==> src/rtl/risc_spm_pkg.sv <==
// Shared RISC_SPM definitions: bus widths and the RAM dump engine state encoding.
package risc_spm_pkg;

  localparam int word_size = 8;
  localparam int addr_size = 8;

  typedef enum logic [1:0] {
    IDLE  = 2'd0,
    FETCH = 2'd1,
    SEND  = 2'd2,
    DONE  = 2'd3
  } dump_state_t;

endpackage

==> src/rtl/ram_dump_unit.sv <==
// RAM readout engine: scans an inclusive address range after HALT and streams
// (address, word) pairs over valid/ready while accumulating a modular checksum.
//
// state | meaning
// IDLE  | bus released; waits for a legal start, pulses error on an illegal one
// FETCH | owns the RAM bus; captures mem_data/mem_addr into the output register
// SEND  | word presented; held until dout_ready, then checksum update and advance
// DONE  | one-cycle done pulse, bus released
module ram_dump_unit
  import risc_spm_pkg::*;
#(
  parameter int word_size_p = word_size,
  parameter int addr_size_p = addr_size
) (
  input  logic                   clk,
  input  logic                   rst,
  input  logic                   start,
  input  logic                   halted,
  input  logic [addr_size_p-1:0] base_addr,
  input  logic [addr_size_p-1:0] last_addr,
  output logic                   mem_sel,
  output logic [addr_size_p-1:0] mem_addr,
  input  logic [word_size_p-1:0] mem_data,
  output logic                   dout_valid,
  input  logic                   dout_ready,
  output logic [addr_size_p-1:0] dout_addr,
  output logic [word_size_p-1:0] dout_data,
  output logic                   busy,
  output logic                   done,
  output logic                   error,
  output logic [word_size_p-1:0] checksum
);

  localparam logic [addr_size_p-1:0] addr_one = {{(addr_size_p-1){1'b0}}, 1'b1};

  dump_state_t state_q, state_d;

  logic [addr_size_p-1:0] mem_addr_q, mem_addr_d;
  logic [addr_size_p-1:0] last_q, last_d;
  logic                   dout_valid_q, dout_valid_d;
  logic [addr_size_p-1:0] dout_addr_q, dout_addr_d;
  logic [word_size_p-1:0] dout_data_q, dout_data_d;
  logic [word_size_p-1:0] checksum_q, checksum_d;
  logic                   error_q, error_d;

  always_ff @(posedge clk) begin
    if (rst) begin
      state_q      <= IDLE;
      mem_addr_q   <= '0;
      last_q       <= '0;
      dout_valid_q <= 1'b0;
      dout_addr_q  <= '0;
      dout_data_q  <= '0;
      checksum_q   <= '0;
      error_q      <= 1'b0;
    end else begin
      state_q      <= state_d;
      mem_addr_q   <= mem_addr_d;
      last_q       <= last_d;
      dout_valid_q <= dout_valid_d;
      dout_addr_q  <= dout_addr_d;
      dout_data_q  <= dout_data_d;
      checksum_q   <= checksum_d;
      error_q      <= error_d;
    end
  end

  always_comb begin
    state_d      = state_q;
    mem_addr_d   = mem_addr_q;
    last_d       = last_q;
    dout_valid_d = dout_valid_q;
    dout_addr_d  = dout_addr_q;
    dout_data_d  = dout_data_q;
    checksum_d   = checksum_q;
    error_d      = 1'b0;

    unique case (state_q)
      IDLE: begin
        if (start) begin
          if (halted && (last_addr >= base_addr)) begin
            last_d     = last_addr;
            mem_addr_d = base_addr;
            checksum_d = '0;
            state_d    = FETCH;
          end else begin
            error_d = 1'b1;
          end
        end
      end

      FETCH: begin
        dout_data_d  = mem_data;
        dout_addr_d  = mem_addr_q;
        dout_valid_d = 1'b1;
        state_d      = SEND;
      end

      SEND: begin
        if (dout_ready) begin
          checksum_d   = checksum_q + dout_data_q;
          dout_valid_d = 1'b0;
          // End test precedes the increment so a range ending at the top address never wraps.
          if (mem_addr_q == last_q) begin
            state_d = DONE;
          end else begin
            mem_addr_d = mem_addr_q + addr_one;
            state_d    = FETCH;
          end
        end
      end

      DONE: begin
        state_d = IDLE;
      end

      default: begin
        state_d = IDLE;
      end
    endcase
  end

  assign mem_sel    = (state_q == FETCH) || (state_q == SEND);
  assign busy       = (state_q != IDLE);
  assign done       = (state_q == DONE);
  assign mem_addr   = mem_addr_q;
  assign dout_valid = dout_valid_q;
  assign dout_addr  = dout_addr_q;
  assign dout_data  = dout_data_q;
  assign checksum   = checksum_q;
  assign error      = error_q;

endmodule

==> config.mk <==
export PLATFORM = ihp-sg13g2
export DESIGN_NAME = ram_dump_unit
export DESIGN_NICKNAME = d
export VERILOG_FILES = /design/src/rtl/risc_spm_pkg.sv /design/src/rtl/ram_dump_unit.sv
export SDC_FILE = /design/constraint.sdc
export NUM_CORES = 1
export LEC_CHECK = 0
export BUFFER_PORTS_ARGS = -buffer_cell sg13g2_buf_2
export CORE_UTILIZATION = 45
export CTS_BUF_LIST = sg13g2_buf_4 sg13g2_buf_8
export CTS_CLUSTER_DIAMETER = 30
export CTS_CLUSTER_SIZE = 8
export DETAILED_ROUTE_END_ITERATION = 7
export GPL_TIMING_DRIVEN = 0
export PLACE_DENSITY_LB_ADDON = 0.15
export REMOVE_ABC_BUFFERS = 1
export SLEW_MARGIN = 15
export SYNTH_ARGS = -nofsm -noshare
export SYNTH_HDL_FRONTEND = slang
export SYNTH_SLANG_ARGS = --single-unit
==> constraint.sdc <==
create_clock -name clk -period 2.74 [get_ports clk]
set_input_delay 0.137 -clock clk [delete_from_list [all_inputs] [get_ports clk]]
set_output_delay 0.137 -clock clk [all_outputs]
set_load 0.02 [all_outputs]
==> results by group, run 1 <==
Yosys
  – Primary FF master, synth: dfrbpq_1
  – Area fraction of the dominant cell type after synthesis: 45.1%
  – Synth Instances: 321
  – Mapped Area: 0.00478 mm2
  – Avg Cell Area, Syn: 14.9 um2
  – Yosys warning count: 1
  – Cell variety after synth: 32
  – Cell taking the most area after synthesis: dfrbpq_1
  – Count leader, synth: nand2_1
  – Synth top cells by count: 52 x nand2_1, 44 x dfrbpq_1, 40 x a21oi_1
  – Area contributors post-synth: dfrbpq_1 45%, nand2_1 7.9%, a21oi_1 7.6%, o21ai_1 4.9%, nor2_1 3.5%
  – Register area share after synthesis: a little under half
  – Register bit total from synthesis: 44

Clock network
  – CTS tree: done
  – CTS H-tree lvls: 3
  – Post-CTS Resized: 0
  – Root Driver: buf_4
  – Hold_buf cts: 0
  – Worst-path clk slew: around 0.050 ns
  – CTS sink count: 44
  – Total setup buffers inserted after CTS: 0
  – Clock latency on the worst-skew pair: roughly 0.23 ns
  – CTS max path bufs: 2
  – CTS Buf Count: 9

Global routing
  – Vias in the first global route: approximately 2.5k
  – Initial antenna violation count: 0
  – First-pass GRT wire length: approximately 16 mm
  – Total Routing Usage GR: approximately 7.6%
  – Grt total ovfl: 0
  – Largest net degree at the start of global routing: 9

Routing
  – Via density: around 5.5
  – Highest Signal Layer: Metal4
  – WL final: roughly 10 mm
  – Routed len/inst: approximately 23 um
  – Final ANT Viol Nets: 0
  – Drc violations: 0
  – DRC marker count from the first detailed-route iteration: between 100 and 150
  – Metal3 WL: between 4 and 5 mm
  – Via Count: 2483
  – Metal2 Wirelength: around 5.5 mm
  – Metal4 routed WL: 269 um
  – DR pass1 iterations: 4

Timing
  – Fmax achieved: 567 MHz
  – Worst-margin pin slew: between 0.3 and 0.4 ns
  – Worst clock skew: between 0.003 and 0.004 ns
  – Max-fanout violation count: 0
  – Fin. Hold Viols: 0
  – Slew headroom: 84.3%
  – Final period utilization: about 64%
  – Final setup fails: 0
  – Setup TNS: 0 ns
  – Setup ws final: approximately 0.98 ns
  – Tmin final: 1.76 ns
  – Unrepaired setup endpoints after global routing: no
  – Slew Limit Fails: 0

Power and ir drop
  – Flop pwr share: roughly two thirds
  – Internal: around 1100 uW
  – Clk pwr share: between 20% and 30%
  – P_sw: ~260 uW
  – Tot Pwr: about 1300 uW
  – Logic pwr share: between 10% and 20%
  – Power per cell area: ~230 mW/mm2
  – Leak pwr: 0.284 uW
  – VDD IR max: 1.86 mV
  – Switching share of power: roughly a fifth

Die
  – Core Rows: 26
  – Die area: 0.0190 mm2
  – Well Taps: 0
  – Top Ports: between 60 and 70
  – DIE WIDTH: 138 um
  – Initial Util: between 40% and 50%
  – Core ar.: roughly 0.010 mm2
  – Chip height: between 100 and 150 um

Setup path
  – CP max FO: 8
  – Delay-heaviest family, CP: buffers and inverters
  – Critical path class: reg -> reg
  – R2R depth: 9
  – Largest stage delay, worst path: approximately 0.25 ns
  – CP max-delay cell: and2_1
  – Critical path startpoint: state_q[1]
  – Worst R2R End: mem_addr[0]
  – CP cell instances: nor2b_2 > buf_1 > and2_1 > a21oi_1 > buf_1 > nor2_2 > buf_1 > o21ai_1 > a221oi_1
  – RR Startpoint: state_q[1]
  – R2R Setup Slk: between 0.9 and 1 ns
  – CP required: roughly 2.8 ns
  – Worst setup SP type: flip-flop
  – CP arrival: between 1.5 and 2 ns
  – Endpoint type of the worst setup path: flip-flop
  – CP Buf/Inv Count: 3
  – CP most frequent cell: buf_1

Placement
  – GP Congestion: roughly 0.51
  – Buffers on Ports: between 60 and 70
  – Dpl ws: between 0.9 and 1 ns
  – Hpwl dp: 8.08 mm

Run status
  – Status: finished, final reports clean

Layout
  – Share of cells above drive strength 1: between 10% and 20%
  – Area Overhead vs Synth: 22.8%
  – Antenna fix cells: 0
  – Nets: ~480

Flow run
  – Max_cap viols: 0

Hold path
  – Hold Crit Endpoint: dout_data[1]
  – Worst hold path class: in -> reg
  – Hold Path Depth: 3
  – Hold path start: mem_data[1]
## cells by family (layout without fill, tap and decap cells)
kind of cell,after synthesis,after routing,synth area share (%)
AO/OA/AOI/OAI,85,85,17.5
XOR/XNOR,14,14,4.26
buffers and inverters,28,116,4.60
flip-flops,44,44,45.1
multiplexers,6,6,2.28
other,1,44,0.152
AND/OR/NAND/NOR,143,143,26.1
## flip-flops by register name (all words and copies together), names as in the netlist
register    count
dout_data       8
dout_addr       8
state_q         2
error           1
checksum        8
mem_addr        8
dout_valid      1
last_q          8
## layer usage
| layer | global-route usage (%) | up-vias |
|---|---|---|
| Metal1 | - | 1355 |
| Metal2 | 20.1 | 1079 |
| Metal3 | 11.2 | 49 |
| Metal4 | 0 | 0 |
| Metal5 | 0 | - |
## power by group through the flow
stage               sequential, uW  clock [uW]  combinational (uW)
global placement               925           0                 145
detailed placement             926           0                 158
finish                         914         274                 158
CTS                            913         285                 158
floorplan                      929           0                82.8
global route                   915         311                 177
## worst min-delay path, delay by kind of cell
kind	cells	cell delay, ns
simple gates	1	0.03
compound gates	1	0.05
buf+inv	1	0.06
## per-stage QoR
| step | hold slack, ns | util [%] | instances | area (um2) |
|---|---|---|---|---|
| 2_1_floorplan | 0.190 | - | 349 | 4940 |
| 3_3_place_gp | 0.286 | 54.8 | 414 | 5530 |
| 3_5_place_dp | 0.291 | 56.6 | 439 | 5710 |
| 4_1_cts | 0.0632 | 58.1 | 452 | 5860 |
| 5_1_grt | 0.0513 | 58.1 | 452 | 5860 |
| 6_report | 0.0760 | 58.1 | 452 | 5860 |
## layout make-up
class / instances / area, um2
tie cells: 44 / 319
clock inverters: 4 / 21.8
repair buffers: 90 / 771
inverters: 13 / 70.8
flip-flops and latches: 44 / 2160
fillers: 583 / 4230
clock buffers: 9 / 131
multi-input cells: 248 / 2390
## layout by cell type, fill, tap and decap left out, types with 3 or more instances in the layout
cell and instances:
or2_1 4, nor2_1 23, a221oi_1 6, buf_4 9
nand2_1 52, buf_1 25, and3_1 3, and2_1 6
nor2b_1 13, xor2_1 4, nand3_1 3, nand2b_1 11
dfrbpq_1 44, o21ai_1 26, tiehi 44, nor3_1 9
mux2_1 6, inv_1 17, a21oi_1 40, xnor2_1 10
or3_1 5, nor4_1 3, a22oi_1 9, buf_2 65
a21o_1 4
## worst max-delay path by stage
stage / endpoint / cells past startpoint
floorplan: checksum[7] / 8
global placement: mem_addr[0] / 9
detailed placement: mem_addr[0] / 11
CTS: mem_addr[0] / 9
global route: mem_addr[0] / 9
finish: mem_addr[0] / 9
Note: power is estimated with default switching activity, not from simulation.
==> inputs of run 2 (changes only) <==
==> constraint.sdc (replaced) <==
create_clock -name clk -period 1.8 [get_ports clk]
set_input_delay 0.09 -clock clk [delete_from_list [all_inputs] [get_ports clk]]
set_output_delay 0.09 -clock clk [all_outputs]
set_load 0.02 [all_outputs]
==> run 2 against run 1 <==
  * Sequential power is 52% higher
  * Critical endpoint unchanged
  * Highest routed layer unchanged
  * Non-clock buffer count is 2 higher
  * Fmax is 7.5% higher
==> results by group, run 2 (same netlist as run 1, synthesis figures left out) <==
Timing
  – Setup TNS: 0 ns (unchanged)
  – Fmax achieved: 609 MHz (+7.5%)
  – Worst-margin pin slew: 0.305 ns (-0.0877 ns)
  – Fin. Hold Viols: 0 (unchanged)
  – Unrepaired setup endpoints after global routing: no
  – Worst clock skew: 0.00365 ns (+0.000404 ns)
  – Final period utilization: 91.2% (+27 points)
  – Slew headroom: 87.8% (+3.5 points)
  – Slew Limit Fails: 0 (unchanged)
  – Max-fanout violation count: 0 (unchanged)
  – Final setup fails: 0 (unchanged)
  – Tmin final: 1.64 ns (-0.122 ns)

Die
  – Chip height: 138 um (unchanged)
  – Initial Util: 47.3% (unchanged)
  – DIE WIDTH: 138 um (unchanged)
  – Core Rows: 26 (unchanged)
  – Core ar.: 0.0101 mm2 (unchanged)
  – Top Ports: 66 (unchanged)
  – Die area: 0.0190 mm2 (unchanged)
  – Well Taps: 0 (unchanged)

Routing
  – Drc violations: 0 (unchanged)
  – DRC marker count from the first detailed-route iteration: 113 (-16%)
  – WL final: 10.2 mm (+0.19%)
  – Via density: 5.51 (+0.32%)
  – Via Count: 2502 (+0.77%)
  – DR pass1 iterations: 4 (unchanged)
  – Final ANT Viol Nets: 0 (unchanged)
  – Routed len/inst: 22.5 um (-0.25%)

Layout
  – Most frequent cells in the layout: 67 x buf_2, 52 x nand2_1, 44 x dfrbpq_1, 44 x tiehi, 40 x a21oi_1
  – Most common cell after layout, fill and taps aside: buf_2
  – Design Area, Final: 0.00588 mm2 (+0.34%)
  – Share of cells above drive strength 1: 18.3% (+0.58 points)
  – Nets: 481 (+0.42%)
  – Antenna fix cells: 0 (unchanged)
  – Area Overhead vs Synth: 23.2%

Clock network
  – CTS tree: done
  – CTS sink count: 44 (unchanged)
  – Hold_buf cts: 0 (unchanged)
  – Clock latency on the worst-skew pair: 0.23 ns (about the same)
  – Root Driver: buf_4
  – Worst-path clk slew: 0.05 ns (about the same)
  – CTS H-tree lvls: 3 (unchanged)
  – CTS Buf Count: 9 (unchanged)
  – CTS max path bufs: 2 (unchanged)

Setup path
  – CP required: 1.89 ns (-0.94 ns)
  – CP arrival: 1.73 ns (-0.12 ns)
  – R2R Setup Slk: 0.16 ns (-0.82 ns)
  – Worst setup SP type: flip-flop
  – RR Startpoint: state_q[1]
  – Endpoint type of the worst setup path: flip-flop
  – Critical path class: reg -> reg
  – CP max FO: 8 (unchanged)
  – R2R depth: 9 (unchanged)
  – Worst R2R End: mem_addr[0]

Global routing
  – Total Routing Usage GR: 7.55% (unchanged)
  – First-pass GRT wire length: 16.4 mm (unchanged)
  – Vias in the first global route: 2496 (unchanged)
  – Initial antenna violation count: 0 (unchanged)
  – Grt total ovfl: 0 (unchanged)
  – Largest net degree at the start of global routing: 9 (unchanged)

Hold path
  – Hold Path Depth: 3 (unchanged)
  – Hold Crit Endpoint: dout_data[4]
  – Worst hold path class: in -> reg
  – Hold path start: mem_data[4]

Power and ir drop
  – Tot Pwr: 2050 uW (+52%)
  – Power per cell area: 349 mW/mm2 (+52%)
  – VDD IR max: 2.83 mV (+52%)
  – Leak pwr: 0.283 uW (-0.39%)

Flow run
  – Max_cap viols: 0 (unchanged)

Placement
  – Buffers on Ports: 65 (unchanged)
  – DP Area: 0.00571 mm2 (unchanged)
  – Hpwl dp: 8.08 mm (unchanged)
  – GP Congestion: 0.508 (unchanged)

Run status
  – Status: finished, final reports clean
run 2: cell count changes in the layout (fill, tap and decap cells not counted), sizes merged:
cell / delta
buf: +2
run 2: area by class of cell:
cell class	count	area, um2
clock buffer	9	131
inverter	13	70.8
clock inverter	4	21.8
timing repair buffer	92	789
tie	44	319
multi-input combinational	248	2400
sequential	44	2160
fill	581	4210
run 2: worst max-delay path: stages, from the launching register on:
cell and delay, ns:
dfrbpq_1 0.23, nor2b_2 0.14, buf_2 0.16, and2_2 0.19
a21oi_1 0.07, buf_1 0.18, nor2_2 0.10, buf_1 0.20
o21ai_1 0.08, a221oi_1 0.15
run 2: worst max-delay path by stage:
stage	from	to	slack, ns	cells past startpoint
3_5_place_dp	state_q[1]	mem_addr[0]	0.06	9
6_report	state_q[1]	mem_addr[0]	0.16	9
2_1_floorplan	dout_data[0]	checksum[7]	0.31	8
4_1_cts	state_q[1]	mem_addr[0]	0.04	9
3_3_place_gp	last_addr[7]	mem_addr[0]	-0.04	9
5_1_grt	state_q[1]	mem_addr[0]	0.02	9
run 2: per-stage QoR:
| stage | util [%] | hold slack [ns] | worst slack (ns) | instances |
|---|---|---|---|---|
| final | 58.3 | 0.0249 | 0.158 | 454 |
| after global routing | 58.3 | 0.00435 | 0.0197 | 454 |
| after floorplan | - | 0.143 | 0.305 | 349 |
| after detailed placement | 56.6 | 0.266 | 0.0589 | 439 |
| after CTS | 58.1 | 0.0162 | 0.0407 | 452 |
| after global placement | 54.8 | 0.261 | -0.0434 | 414 |
run 2: timing repair:
action / 4_1_cts / 5_1_grt
endpoints found under the setup margin: 0 / 9
setup buffers: 0 / 2
resized for setup: 0 / 2
run 2: power by group:
part           switching, uW  internal (uW)
clock network            227            191
logic                    142           99.7
registers               27.3           1360
run 2: layer usage:
| layer | up-vias | track usage [%] | routed length [um] |
|---|---|---|---|
| Metal1 | 1361 | - | - |
| Metal2 | 1090 | 20.1 | 5640 |
| Metal3 | 51 | 11.2 | 4420 |
| Metal4 | 0 | 0 | 155 |
| Metal5 | - | 0 | 0 |
==> inputs of run 3 (changes only) <==
--- a/config.mk
+++ b/config.mk
@@ -5,12 +5,12 @@
 export SDC_FILE = /design/constraint.sdc
 export NUM_CORES = 1
 export LEC_CHECK = 0
-export BUFFER_PORTS_ARGS = -buffer_cell sg13g2_buf_2
 export CORE_UTILIZATION = 45
 export CTS_BUF_LIST = sg13g2_buf_4 sg13g2_buf_8
 export CTS_CLUSTER_DIAMETER = 30
 export CTS_CLUSTER_SIZE = 8
 export DETAILED_ROUTE_END_ITERATION = 7
+export DONT_BUFFER_PORTS = 1
 export GPL_TIMING_DRIVEN = 0
 export PLACE_DENSITY_LB_ADDON = 0.15
 export REMOVE_ABC_BUFFERS = 1
==> run 3 against run 2 <==
  * Combinational power shrank 18%
  * Total power shrank 1.4%
  * Sequential cell count is the same
  * Critical path type unchanged
  * Largest cell class unchanged
==> results by group, run 3 (same netlist as run 1, synthesis figures left out) <==
Run status
  – Status: finished, final reports clean

Timing
  – Final setup fails: 0 (unchanged)
  – Fin. Hold Viols: 0 (unchanged)
  – Worst clock skew: 0.00504 ns (+0.00139 ns)
  – Fmax achieved: 603 MHz (-1.1%)
  – Tmin final: 1.66 ns (+0.0174 ns)
  – Max-fanout violation count: 0 (unchanged)
  – Slew headroom: 86.3% (-1.5 points)
  – Slew Limit Fails: 0 (unchanged)
  – Worst-margin pin slew: 0.344 ns (+0.0387 ns)
  – Final period utilization: 92.2% (+0.97 points)

Routing
  – WL final: 10.0 mm (-2.1%)
  – Via Count: 2337 (-6.6%)
  – Via density: 5.89 (+6.8%)
  – Final ANT Viol Nets: 0 (unchanged)
  – DR pass1 iterations: 4 (unchanged)
  – Routed len/inst: 25.2 um (+12%)
  – Drc violations: 0 (unchanged)
  – DRC marker count from the first detailed-route iteration: 174 (+54%)

Setup path
  – R2R depth: 9 (unchanged)
  – CP required: 1.92 ns (+0.03 ns)
  – CP arrival: 1.78 ns (+0.05 ns)
  – Critical path class: reg -> reg
  – Worst R2R End: checksum[7]
  – CP max FO: 5 (-3)
  – RR Startpoint: dout_data[1]
  – Endpoint type of the worst setup path: flip-flop
  – R2R Setup Slk: 0.14 ns (-0.02 ns)
  – Worst setup SP type: flip-flop

Hold path
  – Hold path start: base_addr[0]
  – Hold Crit Endpoint: mem_addr[0]
  – Worst hold path class: in -> reg
  – Hold Path Depth: 2 (-1)

Layout
  – Most common cell after layout, fill and taps aside: nand2_1
  – Multi-input logic area: 0.00241 mm2 (+0.45%)
  – Share of cells above drive strength 1: 4.79% (-13 points)
  – Antenna fix cells: 0 (unchanged)
  – Reg area: 0.00216 mm2 (unchanged)
  – Non-filler instance count after layout: 397 (-13%)
  – Fillers: 584 (+0.52%)
  – Nets: 424 (-12%)
  – Area Overhead vs Synth: 14.2%
  – Most frequent cells in the layout: 52 x nand2_1, 44 x dfrbpq_1, 44 x tiehi

Clock network
  – CTS Buf Count: 9 (unchanged)
  – Root Driver: buf_4
  – CTS max path bufs: 2 (unchanged)
  – Clock latency on the worst-skew pair: 0.23 ns (about the same)
  – CTS tree: done
  – CTS H-tree lvls: 3 (unchanged)
  – CTS sink count: 44 (unchanged)
  – Worst-path clk slew: 0.05 ns (about the same)

Global routing
  – Initial antenna violation count: 0 (unchanged)
  – Grt total ovfl: 0 (unchanged)
  – Largest net degree at the start of global routing: 43 (+34)
  – Vias in the first global route: 2296 (-8.0%)
  – Total Routing Usage GR: 7.16% (-0.39 points)
  – First-pass GRT wire length: 15.2 mm (-7.0%)

Placement
  – Inst Count DP: 365 (-17%)
  – Hpwl dp: 7.17 mm (-11%)
  – Buffers on Ports: 0 (-100%)
  – GP Congestion: 0.511 (+0.67%)

Die
  – Initial Util: 47.3% (unchanged)
  – Core ar.: 0.0101 mm2 (unchanged)
  – Core Rows: 26 (unchanged)
  – Chip height: 138 um (unchanged)
  – Well Taps: 0 (unchanged)
  – DIE WIDTH: 138 um (unchanged)
  – Die area: 0.0190 mm2 (unchanged)
  – Top Ports: 66 (unchanged)

Flow run
  – Max_cap viols: 0 (unchanged)

Power and ir drop
  – Leak pwr: 0.311 uW (+9.8%)
  – VDD IR max: 2.23 mV (-21%)
  – Tot Pwr: 2020 uW (-1.4%)
  – Power per cell area: 371 mW/mm2 (+6.4%)
## run 3: cell types whose count changed in the layout (fill, tap and decap cells not counted), sizes merged
cell,delta
buf,-67
dlygate4sd3,+10
## run 3: what timing repair did
action,CTS,global route
resized for setup,0,3
hold endpoints to repair,42,0
hold buffers,10,0
setup buffers,0,2
setup endpoints to repair,0,10
## run 3: area by class of cell
cell class	count	area share (%)
tie cells	44	5.86
multi-input cells	248	44.1
clock inverters	4	0.399
flip-flops and latches	44	39.5
clock buffers	9	2.40
inverters	13	1.30
repair buffers	35	6.39
## run 3: where the power goes
part	internal [uW]	switching (uW)
registers	1360	43.6
clock network	191	226
logic	82.7	116
## run 3: stage by stage
| step | cell area [um2] | hold WS, ns | TNS (ns) | util [%] | setup WS [ns] |
|---|---|---|---|---|---|
| after global placement | 4940 | 0.164 | -0.269 | 48.9 | -0.0688 |
| after detailed placement | 5050 | 0.166 | 0 | 50.1 | 0.0139 |
| after global routing | 5450 | 0.00434 | -0.00378 | 54.0 | -0.00378 |
| after CTS | 5370 | 0.0000688 | 0 | 53.2 | 0.00888 |
| final | 5450 | 0.0161 | 0 | 54.0 | 0.141 |
| after floorplan | 4940 | 0.143 | 0 | - | 0.305 |
## run 3: worst max-delay path by stage
stage / slack [ns] / startpoint / endpoint
after floorplan: 0.31 / dout_data[0] / checksum[7]
after global placement: -0.07 / last_addr[7] / mem_addr[0]
after detailed placement: 0.01 / dout_data[0] / checksum[7]
after CTS: 0.009 / dout_data[0] / checksum[7]
after global routing: -0.004 / dout_data[1] / checksum[7]
final: 0.14 / dout_data[1] / checksum[7]
## run 3: worst max-delay path, stage by stage (launching register included)
cell      delay (ns)
dfrbpq_1        0.31
nand2_1         0.13
a221oi_1        0.17
buf_2           0.14
a221oi_1        0.06
nor4_2          0.32
mux2_1          0.23
nand2_1         0.04
a21oi_1         0.06
a21o_1          0.11
## run 3: routing by layer
layer	track usage (%)	wire (um)
Metal5	0	0
Metal4	0.195	184
Metal3	11.2	4560
Metal2	18.1	5260
